==> src/rtl/rst_sequencer.sv <==
// MCU reset sequencer: power-on hold, debounced reset sources,
// minimum pulse width, staggered release and sticky reset cause.
module rst_sequencer #(
  parameter int NUM_SRC       = 2,
  parameter int NUM_OUT       = 3,
  parameter int POR_CYC       = 1000000,
  parameter int DEBOUNCE_CYC  = 1000000,
  parameter int MIN_PULSE_CYC = 1024,
  parameter int STAGGER_CYC   = 16
) (
  input  logic               PCLK,
  input  logic               PRESETn,
  input  logic [NUM_SRC-1:0] src_in,
  input  logic [NUM_SRC-1:0] src_en,
  input  logic               sw_rst_req,
  input  logic               cause_clr,
  output logic [NUM_OUT-1:0] rst_out,
  output logic               busy,
  output logic [NUM_SRC+1:0] cause
);

  localparam int DW = $clog2(DEBOUNCE_CYC + 1);
  localparam int PW = $clog2(POR_CYC + 1);
  localparam int MW = $clog2(MIN_PULSE_CYC + 1);
  localparam int SW = $clog2(STAGGER_CYC + 1);
  localparam int CW = (PW > MW) ? ((PW > SW) ? PW : SW)
                                : ((MW > SW) ? MW : SW);

  localparam logic [DW-1:0] DB_MAX   = DW'(DEBOUNCE_CYC);
  localparam logic [CW-1:0] POR_LAST = CW'(POR_CYC - 1);
  localparam logic [CW-1:0] MIN_END  = CW'(MIN_PULSE_CYC);
  localparam logic [CW-1:0] STG_LAST = CW'(STAGGER_CYC - 1);

  localparam logic [NUM_OUT-1:0] OUT_LAST =
    NUM_OUT'(1) << (NUM_OUT - 1);
  localparam logic [NUM_SRC+1:0] CAUSE_POR =
    {{(NUM_SRC + 1){1'b0}}, 1'b1};

  typedef enum logic [1:0] {
    ST_POR,
    ST_ASSERT,
    ST_RELEASE,
    ST_RUN
  } state_t;

  state_t state;

  logic [NUM_SRC-1:0] sync1;
  logic [NUM_SRC-1:0] sync2;
  logic [NUM_SRC-1:0] deb;
  logic [NUM_SRC-1:0] deb_d;
  logic [DW-1:0]      db_cnt [NUM_SRC];
  logic [CW-1:0]      cnt;

  logic [NUM_SRC-1:0] src_rise;
  logic [NUM_SRC+1:0] cause_set;
  logic               src_lvl;
  logic               req;
  logic               evt;

  assign src_rise  = deb & ~deb_d & src_en;
  assign src_lvl   = |(deb & src_en);
  assign req       = src_lvl | sw_rst_req;
  assign evt       = (|src_rise) | sw_rst_req;
  assign cause_set = {sw_rst_req, src_rise, 1'b0};

  // Synchroniser and debouncer for every source, enabled or not.
  always_ff @(posedge PCLK or negedge PRESETn) begin
    if (!PRESETn) begin
      sync1 <= '0;
      sync2 <= '0;
      deb   <= '0;
      deb_d <= '0;
      for (int i = 0; i < NUM_SRC; i++) begin
        db_cnt[i] <= '0;
      end
    end else begin
      sync1 <= src_in;
      sync2 <= sync1;
      deb_d <= deb;
      for (int i = 0; i < NUM_SRC; i++) begin
        if (sync2[i] == deb[i]) begin
          db_cnt[i] <= '0;
        end else if (db_cnt[i] == DB_MAX) begin
          deb[i]    <= ~deb[i];
          db_cnt[i] <= '0;
        end else begin
          db_cnt[i] <= db_cnt[i] + 1'b1;
        end
      end
    end
  end

  always_ff @(posedge PCLK or negedge PRESETn) begin
    if (!PRESETn) begin
      cause <= CAUSE_POR;
    end else begin
      cause <= (cause_clr ? '0 : cause) | cause_set;
    end
  end

  // Outputs release lowest index first by shifting zeros in from bit 0.
  always_ff @(posedge PCLK or negedge PRESETn) begin
    if (!PRESETn) begin
      state   <= ST_POR;
      cnt     <= '0;
      rst_out <= '1;
      busy    <= 1'b1;
    end else begin
      unique case (state)
        ST_POR: begin
          if (req) begin
            state <= ST_ASSERT;
            cnt   <= '0;
          end else if (cnt == POR_LAST) begin
            state <= ST_RELEASE;
            cnt   <= '0;
          end else begin
            cnt <= cnt + 1'b1;
          end
        end
        ST_ASSERT: begin
          if (evt) begin
            cnt <= '0;
          end else if (cnt == MIN_END && !src_lvl) begin
            state <= ST_RELEASE;
            cnt   <= '0;
          end else if (cnt != MIN_END) begin
            cnt <= cnt + 1'b1;
          end
        end
        ST_RELEASE: begin
          if (req) begin
            state   <= ST_ASSERT;
            cnt     <= '0;
            rst_out <= '1;
          end else if (cnt == STG_LAST) begin
            cnt     <= '0;
            rst_out <= rst_out << 1;
            if (rst_out == OUT_LAST) begin
              state <= ST_RUN;
              busy  <= 1'b0;
            end
          end else begin
            cnt <= cnt + 1'b1;
          end
        end
        ST_RUN: begin
          if (req) begin
            state   <= ST_ASSERT;
            cnt     <= '0;
            rst_out <= '1;
            busy    <= 1'b1;
          end
        end
        default: begin
          state <= ST_POR;
        end
      endcase
    end
  end

endmodule

==> config.mk <==
export PLATFORM = ihp-sg13g2
export DESIGN_NAME = rst_sequencer
export DESIGN_NICKNAME = d
export VERILOG_FILES = /design/src/rtl/rst_sequencer.sv
export SDC_FILE = /design/constraint.sdc
export NUM_CORES = 1
export LEC_CHECK = 0
export ABC_AREA = 1
export BUFFER_PORTS_ARGS = -buffer_cell sg13g2_buf_2
export CORE_MARGIN = 18
export CORE_UTILIZATION = 42
export CTS_CLUSTER_SIZE = 7
export DETAILED_ROUTE_END_ITERATION = 6
export GPL_TIMING_DRIVEN = 0
export PLACE_DENSITY_LB_ADDON = 0.2
export SYNTH_ARGS = -nofsm -noshare
export SYNTH_HDL_FRONTEND = slang
export SYNTH_SLANG_ARGS = --single-unit
==> constraint.sdc <==
create_clock -name PCLK -period 2.39 [get_ports PCLK]
set_clock_uncertainty 0.15 [all_clocks]
set_input_delay 0.1195 -clock PCLK [delete_from_list [all_inputs] [get_ports PCLK]]
set_output_delay 0.1195 -clock PCLK [all_outputs]
set_load 0.1 [all_outputs]
# Yosys cells after proc, flatten, opt, wreduce, memory -nomap -nowiden
# Index checks and enable logic that the tools add are counted.
# W data, S select, Z words.
word_totals:
  ff_bits: 78
  in_bits: 8
  out_inout_bits: 8
  wordCells: 92
classes:
  addsub: 3
  n_eq_ne: 22
  muxes: 32
  n_bitwise: 11
  reduce_logical: 12
ops:
  columns: ["cell", "n"]
  rows:
  - ["$mux W20", 12]
  - ["$pmux W20 S4", 1]
  - ["$add A20 B1 Y20 const B", 3]
  - ["$eq A20 B20 Y1 const B", 3]
  - ["$eq A20 B11 Y1 const B", 1]
  - ["$eq A20 B4 Y1 const B", 1]
  - ["$ne A20 B11 Y1 const B", 1]
  - ["$mux W2", 8]
  - ["$ne A2 B2 Y1 const B", 6]
  - ["$mux W3", 3]
  - ["$ne A3 B3 Y1 const B", 3]
  - ["$pmux W2 S4", 1]
  - ["$and A2 B2 Y2", 3]
  - ["$pmux W3 S2", 1]
  - ["$reduce_and A2 Y1", 3]
  - ["$reduce_and A6 Y1", 1]
  - ["$reduce_and A5 Y1", 1]
  - ["$eq A2 B2 Y1 const B", 2]
  - ["$mux W1", 4]
  - ["$mux W4", 1]
  - ["$ne A4 B4 Y1 const B", 1]
  - ["$not A1 Y1", 4]
  - ["$or A4 B4 Y4", 1]
  - ["$reduce_or A2 Y1", 2]
  - ["other kinds (11)", 13]

# Logic depth before layout (Yosys ltp)
# Gate-level depths: netlist (run 1).
logic_depth:
  word_depth: 7
  depth_mapped: 18
  depth_no_buf: 18

# Least setup slack after synthesis (run 1)
# Ideal clock, no wire load.
synth_timing:
  kind: "flip-flop to flip-flop"
  from: "register db_cnt[20] (netlist bit)"
  to: "register db_cnt[39] (netlist bit)"
  setup_time_ns: 0.119
  arrival_time_ns: 1.436
  t_required_ns: 2.121
  slack_ns: 0.685
  stages_incl_launch_ff: 12
  n_path_buf: 0
  period_less_slack_ns: 1.705
  cell_sequence: "dfrbpq_1 > nand2_2 > nor3_2 > nand4_1 > nor3_2 > nand3_1 > nor3_2 > nand3_1 > nor3_2 > nand2_2 > nand2b_2 > nor2b_2"
synth_via:
  elab_chain_len: 3
  word_cells_on_any_way: 4
  classes_between: "add/sub (1); eq/ne (1); mux (2)"
synth_lines:
  columns: ["item", "line_no", "text"]
  rows:
  - ["start, declared", "52", "logic [DW-1:0] db_cnt [NUM_SRC];"]
  - ["start signal, assigned by index", "88", "db_cnt[i] <= db_cnt[i] + 1'b1;"]
  - ["$add A20 B1 Y20 / $eq A20 B20 Y1 (equally long branches)", "88, 84", null]
  - ["$mux W20 *", "84", "end else if (db_cnt[i] == DB_MAX) begin"]
  - ["$mux W20 *", "82", "if (sync2[i] == deb[i]) begin"]
# Mark *: on every way between the ends. The rest lies on a longest branch, timed or not.
# A chain may end at the register's enable or synchronous reset.

# Final worst setup path (run 1)
# Ends and elaborated chain as after synthesis.

==> flow_summary.json, run 1 <==
{
  "run_status": "complete, but fails checks",
  "layout_min_cycle_time_ns": 1.96,
  "globalplace.congestion": 0.461,
  "drt_wl_total_um": 9770,
  "start_kind": "register",
  "slew_headroom_pct": 90.4,
  "syn_area_um2": 6740,
  "leakage_nw": 550,
  "drc": 0,
  "drive_gt1_share_pct": 10.6,
  "ys_ff_latch": 78,
  "coreArea_um2": 15700,
  "crit_family": "simple AND/OR/NAND/NOR gates",
  "antenna_found_initial": 0,
  "final_hold_viol_count": 0,
  "syn_inst": 433,
  "cts.reportedPaths.clkPinSlew_ns": 0.03,
  "fin_nets": 500,
  "clock.fmax_ghz": 0.509,
  "power_mw": 2.94,
  "rsz0062_at_grt": "false",
  "vias_per_cell": 5.86,
  "hold_buffers": 7,
  "grt_max_degree": 17,
  "avgRoutedWirePerCell_um": 19.9,
  "yosys_warnings": 1,
  "ctsResizeCount": 0,
  "worstPathCellList": "nand2_2 > nor3_2 > nand4_1 > nor3_2 > nand3_1 > nor3_2 > nand3_1 > nor3_2 > nand2_2 > nand2b_2 > nor2b_2",
  "clk_latency_ns": 0.32,
  "grt_pass1_wl_um": 16800,
  "grt_pass1_vias": 2976,
  "via_count": 2885,
  "die_w_um": 163,
  "final_max_slew_viol_count": 0,
  "postCtsSetupBuffers": 0,
  "cp_slowest_cell": "dfrbpq_1",
  "first_iter_violations": 126,
  "start_util_pct": 42.8,
  "cp_max_fo": 4,
  "die_h_um": 163,
  "cp-end-kind": "register",
  "path_common_cell": "nor3_2",
  "cts_buffers": 17,
  "hold_path_class": "register to register",
  "ff2ff_setup_slack_ns": 0.43,
  "synth_top_area_cell": "dfrbpq_1",
  "cts_tree": "built",
  "violations": "max-fanout violations",
  "diodes": 0,
  "period_share_pct": 82.1,
  "nFillCells": 904,
  "slowest_delay_ns": 0.21,
  "grt-ovfl-total": 0,
  "fp-row-count": 33,
  "track_usage_pct": 5.44,
  "worstMarginPinSlew_ns": 0.240,
  "drtPass1Iterations": 4,
  "cts_sinks": 78,
  "cts_root_buffer": "buf_4",
  "htreeDepth": 4,
  "numPortBuffers": 15,
  "clk_path_buf_depth": 2,
  "setup_viol": 0,
  "area_delta_synth_final_pct": 11.6,
  "drv_fanout": 1,
  "ys_seq_area_share_pct": 56.7,
  "arrival_ns": 2.02,
  "setup_tns_ns": 0,
  "n_tap_cell": 0,
  "die_area_um2": 26500,
  "place_hpwl_um": 7620,
  "synthTopCellsByArea": "dfrbpq_1 57%, nor2_1 8.6%, nor3_1 7.7%",
  "cp_num_buf_inv": 0,
  "ys_types": 28,
  "yosysTopAreaCellShare_pct": 56.7,
  "design.portCount": 16,
  "syn_nets": 441,
  "ant_nets": 0,
  "crit_type": "register to register",
  "pwr_density_cell_nw_per_um2": 390,
  "drv_cap": 0,
  "peakVddDrop_v": 0.00666,
  "fin_util_pct": 47.8,
  "cp.required_ns": 2.45,
  "syn-mean-instance-area_um2": 15.6
}
==> worst paths after layout <==
path                                       from                    to  depth (start not counted)
max                        db_cnt[20]$_DFF_PN0_  db_cnt[39]$_DFF_PN0_                         11
min in group asynchronous               PRESETn    sync2[1]$_DFF_PN0_                          3
max reg2reg                db_cnt[20]$_DFF_PN0_  db_cnt[39]$_DFF_PN0_                         11
min reg2reg                  sync1[1]$_DFF_PN0_    sync2[1]$_DFF_PN0_                          0
min                          sync1[1]$_DFF_PN0_    sync2[1]$_DFF_PN0_                          0
max in group asynchronous               PRESETn  db_cnt[17]$_DFF_PN0_                          4
==> logic make-up after synthesis <==
family	share of synthesized area [%]
AND/OR/NAND/NOR	32.0
buffers and inverters	6.35
multiplexers	0.538
XOR/XNOR	0.646
flip-flops	56.7
AO/OA/AOI/OAI	3.79
==> placed cells by master, fill, tap and decap left out, drive strengths merged, types with 3 or more instances in the layout <==
| cell | n |
|---|---|
| nor2 | 82 |
| dfrbpq | 78 |
| inv | 76 |
| nor3 | 65 |
| buf | 53 |
| nand2 | 45 |
| nand3 | 16 |
| o21ai | 15 |
| nand4 | 9 |
| nor2b | 9 |
| nor4 | 7 |
| dlygate4sd3 | 7 |
| nand2b | 6 |
| a21oi | 5 |
| and2 | 4 |
| a21o | 3 |
==> stage by stage <==
| step | hold slack [ns] | cell area, um^2 | worst slack (ns) | instances |
|---|---|---|---|---|
| after global placement | 0.0357 | 6880 | 0.466 | 448 |
| after global routing | 0.0483 | 7520 | 0.180 | 492 |
| after floorplan | 0.00173 | 6740 | 0.685 | 433 |
| after detailed placement | 0.0342 | 7010 | 0.432 | 466 |
| after CTS | 0.0432 | 7520 | 0.416 | 492 |
| final | 0.0430 | 7520 | 0.427 | 492 |
==> synth_stat cells <==
cell type,count
a21o_1,3
a21oi_1,5
a221oi_1,1
a22oi_1,2
and2_1,4
and4_1,2
buf_1,3
dfrbpq_1,78
inv_1,72
inv_2,2
mux2_1,2
nand2_1,41
nand2_2,4
nand2b_1,4
nand2b_2,2
nand3_1,16
nand3b_1,2
nand4_1,9
nor2_1,80
nor2_2,2
nor2b_1,7
nor2b_2,2
nor3_1,57
nor3_2,8
nor4_1,7
o21ai_1,15
xnor2_1,1
xor2_1,2
==> worst register-to-register path, delay by kind of cell, from the launching register on <==
kind	cells	stage delay (ns)
flip-flops	1	0.21
AND/OR/NAND/NOR	11	1.48
==> power breakdown <==
| part | internal [mW] | switching [mW] |
|---|---|---|
| clock | 0.506 | 0.319 |
| sequential | 1.83 | 0.0199 |
| combinational | 0.0775 | 0.185 |
| total | 2.41 | 0.523 |
==> flip-flops by register name, indices dropped and copies added (netlist names) <==
register,flops
cause,4
sync2,2
rst_out,3
sync1,2
busy,1
db_cnt,40
deb,2
cnt,20
state,2
deb_d,2
==> metal layers <==
metal | vias to the layer above | wire length (um) | global-route usage [%]
Metal2 | 1275 | 5110 | 12.7
Metal1 | 1585 | - | -
Metal4 | 0 | 123 | 0
Metal5 | - | 0 | 0
Metal3 | 25 | 4540 | 9.39
==> final cells by class <==
class | instances | area (um^2) | share of cell area, %
Clock inverter | 2 | 10.9 | 0.145
Sequential cell | 78 | 3820 | 50.8
Multi-Input combinational cell | 278 | 2490 | 33.1
Inverter | 74 | 406 | 5.40
Buffer | 3 | 21.8 | 0.289
Timing Repair Buffer | 40 | 381 | 5.06
Clock buffer | 17 | 392 | 5.21
Note: power is estimated with default switching activity, not from simulation.
==> run 2: changes to the inputs <==
- clock period: 2.39 -> 2 ns (I/O delays scaled with it)
==> flow_summary.json, run 2 (synthesis gave the netlist of run 1 again) <==
{
  "run_status": "complete, but fails checks",
  "violations": "max-fanout violations",
  "drv_fanout": 1,
  "fin_nets": 532,
  "start_kind": "register",
  "die_w_um": 163,
  "ant_nets": 0,
  "pwr_density_cell_nw_per_um2": 451,
  "fp-row-count": 33,
  "peakVddDrop_v": 0.00798,
  "numPlacedInstances": 466,
  "arrival_ns": 2.02,
  "final_max_slew_viol_count": 0,
  "layout_commonest_cell": "nor2_1",
  "final_cell_mix": "79 x nor2_1, 74 x inv_1, 74 x dfrbpq_1",
  "n_tap_cell": 0,
  "first_iter_violations": 140,
  "crit_end": "db_cnt[19]$_DFF_PN0_",
  "largest_reg_flops": 40,
  "rsz0062_at_grt": "true",
  "numPortBuffers": 15,
  "internal_power_mw": 2.88,
  "cts_root_buffer": "buf_4",
  "track_usage_pct": 5.44,
  "design.portCount": 16,
  "crit_type": "register to register",
  "design_area_um2": 7790,
  "drc": 0,
  "antenna_found_initial": 0,
  "comb_power_share_pct": 9.0,
  "crit_start": "db_cnt[0]$_DFF_PN0_",
  "worstMarginPinSlew_ns": 0.242,
  "setup_tns_ns": 0,
  "period_share_pct": 98.1,
  "seqPwrFrac_pct": 62.9,
  "place_hpwl_um": 7620,
  "via_count": 3056,
  "power_mw": 3.51,
  "coreArea_um2": 15700,
  "cts.reportedPaths.clkPinSlew_ns": 0.03,
  "grt_max_degree": 17,
  "leakage_nw": 534,
  "drive_gt1_share_pct": 12.2,
  "clk_path_buf_depth": 2,
  "avgRoutedWirePerCell_um": 19.8,
  "setup_viol": 0,
  "fin_util_pct": 49.5,
  "final_cells": 524,
  "final_hold_viol_count": 0,
  "grt-ovfl-total": 0,
  "cp_max_fo": 4,
  "cts_buffers": 17,
  "grt_use_metal4_pct": 0,
  "cts_tree": "built",
  "hold_path_class": "register to register",
  "top_regs": "db_cnt (40), cnt (20), cause (4)",
  "area_delta_synth_final_pct": 15.6,
  "cp-end-kind": "register",
  "slew_headroom_pct": 90.3,
  "grt_pass1_wl_um": 16800,
  "grt_pass1_vias": 2976,
  "die_area_um2": 26500,
  "die_h_um": 163,
  "path_common_cell": "nor3_2",
  "r2r_start": "db_cnt[0]$_DFF_PN0_",
  "p_clk_share_pct": 28.1,
  "switching_share_pct": 17.9,
  "drv_cap": 0,
  "net-switching-power_mw": 0.627,
  "clk_latency_ns": 0.32,
  "dp_slack_ns": 0.0420,
  "place_area_um2": 7010,
  "cts_sinks": 78,
  "ff2ff_setup_slack_ns": 0.04,
  "htreeDepth": 4,
  "regMostFlops": "db_cnt",
  "drt_wl_total_um": 10400,
  "start_util_pct": 42.8,
  "hold_ws_ns": 0.0430,
  "cp.required_ns": 2.06,
  "worstPathCellList": "nand2_2 > nor3_2 > nand4_1 > buf_2 > nor3_2 > nand3_1 > nor3_2 > nand3_1 > buf_2 > nor3_2 > nand2_2 > nand2b_2 > nor2b_2",
  "use_metal3_pct": 9.39,
  "r2r-end": "db_cnt[19]$_DFF_PN0_",
  "fin_ws_ns": 0.0382,
  "rr_worst_depth": 13,
  "slowest_delay_ns": 0.19,
  "use_metal2_pct": 12.7,
  "diodes": 0,
  "clock.fmax_ghz": 0.510,
  "layout_min_cycle_time_ns": 1.96,
  "globalplace.congestion": 0.461,
  "drtPass1Iterations": 4,
  "gr-max-usage-layer": "Metal2",
  "vias_per_cell": 5.83,
  "cp_slowest_cell": "dfrbpq_2"
}
==> run 2: changes by cell type in the layout (fill, tap and decap cells not counted), sizes merged <==
cell / before / now
buf: 53 / 85
==> run 2: worst min-delay path by stage <==
stage,from,to,slack [ns],cells past startpoint
finish,sync1[1]$_DFF_PN0_,sync2[1]$_DFF_PN0_,0.04,0
global route,sync1[1]$_DFF_PN0_,sync2[1]$_DFF_PN0_,0.05,0
CTS,sync1[1]$_DFF_PN0_,sync2[1]$_DFF_PN0_,0.04,0
detailed placement,sync1[1]$_DFF_PN0_,sync2[1]$_DFF_PN0_,0.03,0
global placement,sync1[1]$_DFF_PN0_,sync2[1]$_DFF_PN0_,0.04,0
floorplan,src_in[0],sync1[0]$_DFF_PN0_,-0.02,0
==> run 2: power by group through the flow <==
stage               Clock, mW  Sequential (mW)  Combinational (mW)
floorplan                   0             2.23               0.201
global placement            0             2.23               0.290
detailed placement          0             2.23               0.305
CTS                      1.01             2.21               0.316
global route             1.07             2.21               0.363
finish                  0.986             2.21               0.316
==> run 2: layout make-up <==
class | instances | area [um^2]
repair buffers | 72 | 626
flip-flops and latches | 78 | 3830
clock inverters | 2 | 10.9
clock buffers | 17 | 392
plain buffers | 3 | 21.8
multi-input cells | 278 | 2510
inverters | 74 | 406
fillers | 905 | 7950
==> run 2: metal layers <==
| layer | wire length (um) | vias to the layer above |
|---|---|---|
| Metal5 | 0 | - |
| Metal4 | 165 | 0 |
| Metal3 | 4690 | 32 |
| Metal2 | 5520 | 1372 |
| Metal1 | - | 1652 |
==> run 2: worst max-delay path: cells and delay by family (launching register included) <==
family	cells	cell delay [ns]
AND/OR/NAND/NOR	11	1.28
buffers and inverters	2	0.22
flip-flops	1	0.19
==> run 2: what timing repair did <==
item / 4_1_cts / 5_1_grt
endpoints found under the hold margin: 7 / 0
setup buffers: 0 / 32
gates resized for setup: 0 / 8
hold buffers: 7 / 0
endpoints found under the setup margin: 0 / 13
==> run 3: changes to the inputs <==
- HOLD_SLACK_MARGIN: default -> 0.08
==> flow_summary.json, run 3 (synthesis gave the netlist of run 1 again) <==
{
  "top_regs": "db_cnt (40), cnt (20), cause (4)",
  "grt-ovfl-total": 0,
  "largest_reg_flops": 40,
  "cts_sinks": 78,
  "arrival_ns": 2.02,
  "clk_latency_ns": 0.32,
  "setup_viol": 0,
  "slew_headroom_pct": 90.3,
  "drv_cap": 0,
  "dr_wl_metal3_um": 4710,
  "run_status": "complete, but fails checks",
  "grt_pass1_vias": 2996,
  "via_count": 3083,
  "place_hpwl_um": 7620,
  "clk_path_buf_depth": 2,
  "final_cell_mix": "79 x nor2_1, 74 x inv_1, 74 x dfrbpq_1",
  "drt_wl_total_um": 10400,
  "cts_root_buffer": "buf_4",
  "violations": "max-fanout violations",
  "drc": 0,
  "drv_fanout": 1,
  "final_hold_viol_count": 0,
  "rr_worst_depth": 13,
  "drive_gt1_share_pct": 12.1,
  "numPlacedInstances": 466,
  "area_delta_synth_final_pct": 16.6,
  "cts.reportedPaths.clkPinSlew_ns": 0.03,
  "htreeDepth": 4,
  "route.metal4.wl_um": 158,
  "highest_layer": "Metal4",
  "globalplace.congestion": 0.461,
  "regMostFlops": "db_cnt",
  "design.portCount": 16,
  "diodes": 0,
  "fin_util_pct": 49.9,
  "final_cells": 528,
  "vias_per_cell": 5.84,
  "n_tap_cell": 0,
  "coreArea_um2": 15700,
  "antenna_found_initial": 0,
  "numPortBuffers": 15,
  "worstMarginPinSlew_ns": 0.243,
  "die_w_um": 163,
  "start_kind": "register",
  "cp_max_fo": 4,
  "cts_tree": "built",
  "hold_path_class": "input port to asynchronous set/reset pin",
  "grt_pass1_wl_um": 16900,
  "fin_nets": 536,
  "cp.required_ns": 2.06,
  "leakage_nw": 531,
  "grt_max_degree": 17,
  "pwr_density_cell_nw_per_um2": 448,
  "clock.fmax_ghz": 0.508,
  "drtPass1Iterations": 4,
  "cp-end-kind": "register",
  "wl_metal2_um": 5560,
  "fp-row-count": 33,
  "die_h_um": 163,
  "layout_min_cycle_time_ns": 1.97,
  "cts_buffers": 17,
  "power_mw": 3.52,
  "avgRoutedWirePerCell_um": 19.7,
  "crit_type": "register to register",
  "first_iter_violations": 122,
  "layout_commonest_cell": "nor2_1",
  "peakVddDrop_v": 0.00798,
  "ant_nets": 0,
  "die_area_um2": 26500,
  "track_usage_pct": 5.46,
  "start_util_pct": 42.8,
  "period_share_pct": 98.4,
  "final_max_slew_viol_count": 0,
  "rsz0062_at_grt": "true"
}
## run 3: what timing repair did
action,CTS,global route
endpoints found under the setup margin,0,13
setup buffers,0,32
hold buffers,11,0
resized for setup,0,8
endpoints found under the hold margin,13,0
## run 3: critical path, stage by stage, from the launching register on
cell and delay (ns):
dfrbpq_2 0.19, nand2_2 0.07, nor3_2 0.13, nand4_1 0.12
buf_2 0.11, nor3_2 0.13, nand3_1 0.18, nor3_2 0.17
nand3_1 0.12, buf_2 0.11, nor3_2 0.16, nand2_2 0.09
nand2b_2 0.03, nor2b_2 0.09
## run 3: worst paths after layout
kind / startpoint / slack, ns / end
max: db_cnt[0]$_DFF_PN0_ / 0.03 / db_cnt[19]$_DFF_PN0_
min reg2reg: deb[0]$_DFFE_PN0P_ / 0.09 / deb_d[0]$_DFF_PN0_
min: PRESETn / 0.07 / sync2[1]$_DFF_PN0_
max in group asynchronous: PRESETn / 1.25 / db_cnt[17]$_DFF_PN0_
max reg2reg: db_cnt[0]$_DFF_PN0_ / 0.03 / db_cnt[19]$_DFF_PN0_
min in group PCLK: deb[0]$_DFFE_PN0P_ / 0.09 / deb_d[0]$_DFF_PN0_
## run 3: per-stage QoR
step	hold WS [ns]	worst slack [ns]	cell area, um^2	setup TNS, ns
3_5_place_dp	0.0342	0.0420	7010	0
4_1_cts	0.0820	0.0260	7590	0
2_1_floorplan	-0.0178	0.295	6740	0
5_1_grt	0.0983	-0.100	7860	-0.441
3_3_place_gp	0.0357	0.0761	6880	0
6_report	0.0674	0.0330	7860	0
## run 3: layout make-up
| cell class | count | area, um^2 |
|---|---|---|
| Sequential cell | 78 | 3830 |
| Inverter | 74 | 406 |
| Timing Repair Buffer | 76 | 691 |
| Clock inverter | 2 | 10.9 |
| Multi-Input combinational cell | 278 | 2510 |
| Fill cell | 902 | 7890 |
| Buffer | 3 | 21.8 |
| Clock buffer | 17 | 392 |
## run 3: per-layer routing
layer   global-route usage (%)  up-vias
Metal1                       -     1662
Metal2                    12.8     1391
Metal3                    9.40       30
Metal4                       0        0
Metal5                       0        -
## run 3: power breakdown
part           internal [mW]  switching, mW  total (mW)
registers               2.19         0.0240        2.21
logic                 0.0981          0.222       0.320
clock network          0.604          0.382       0.987
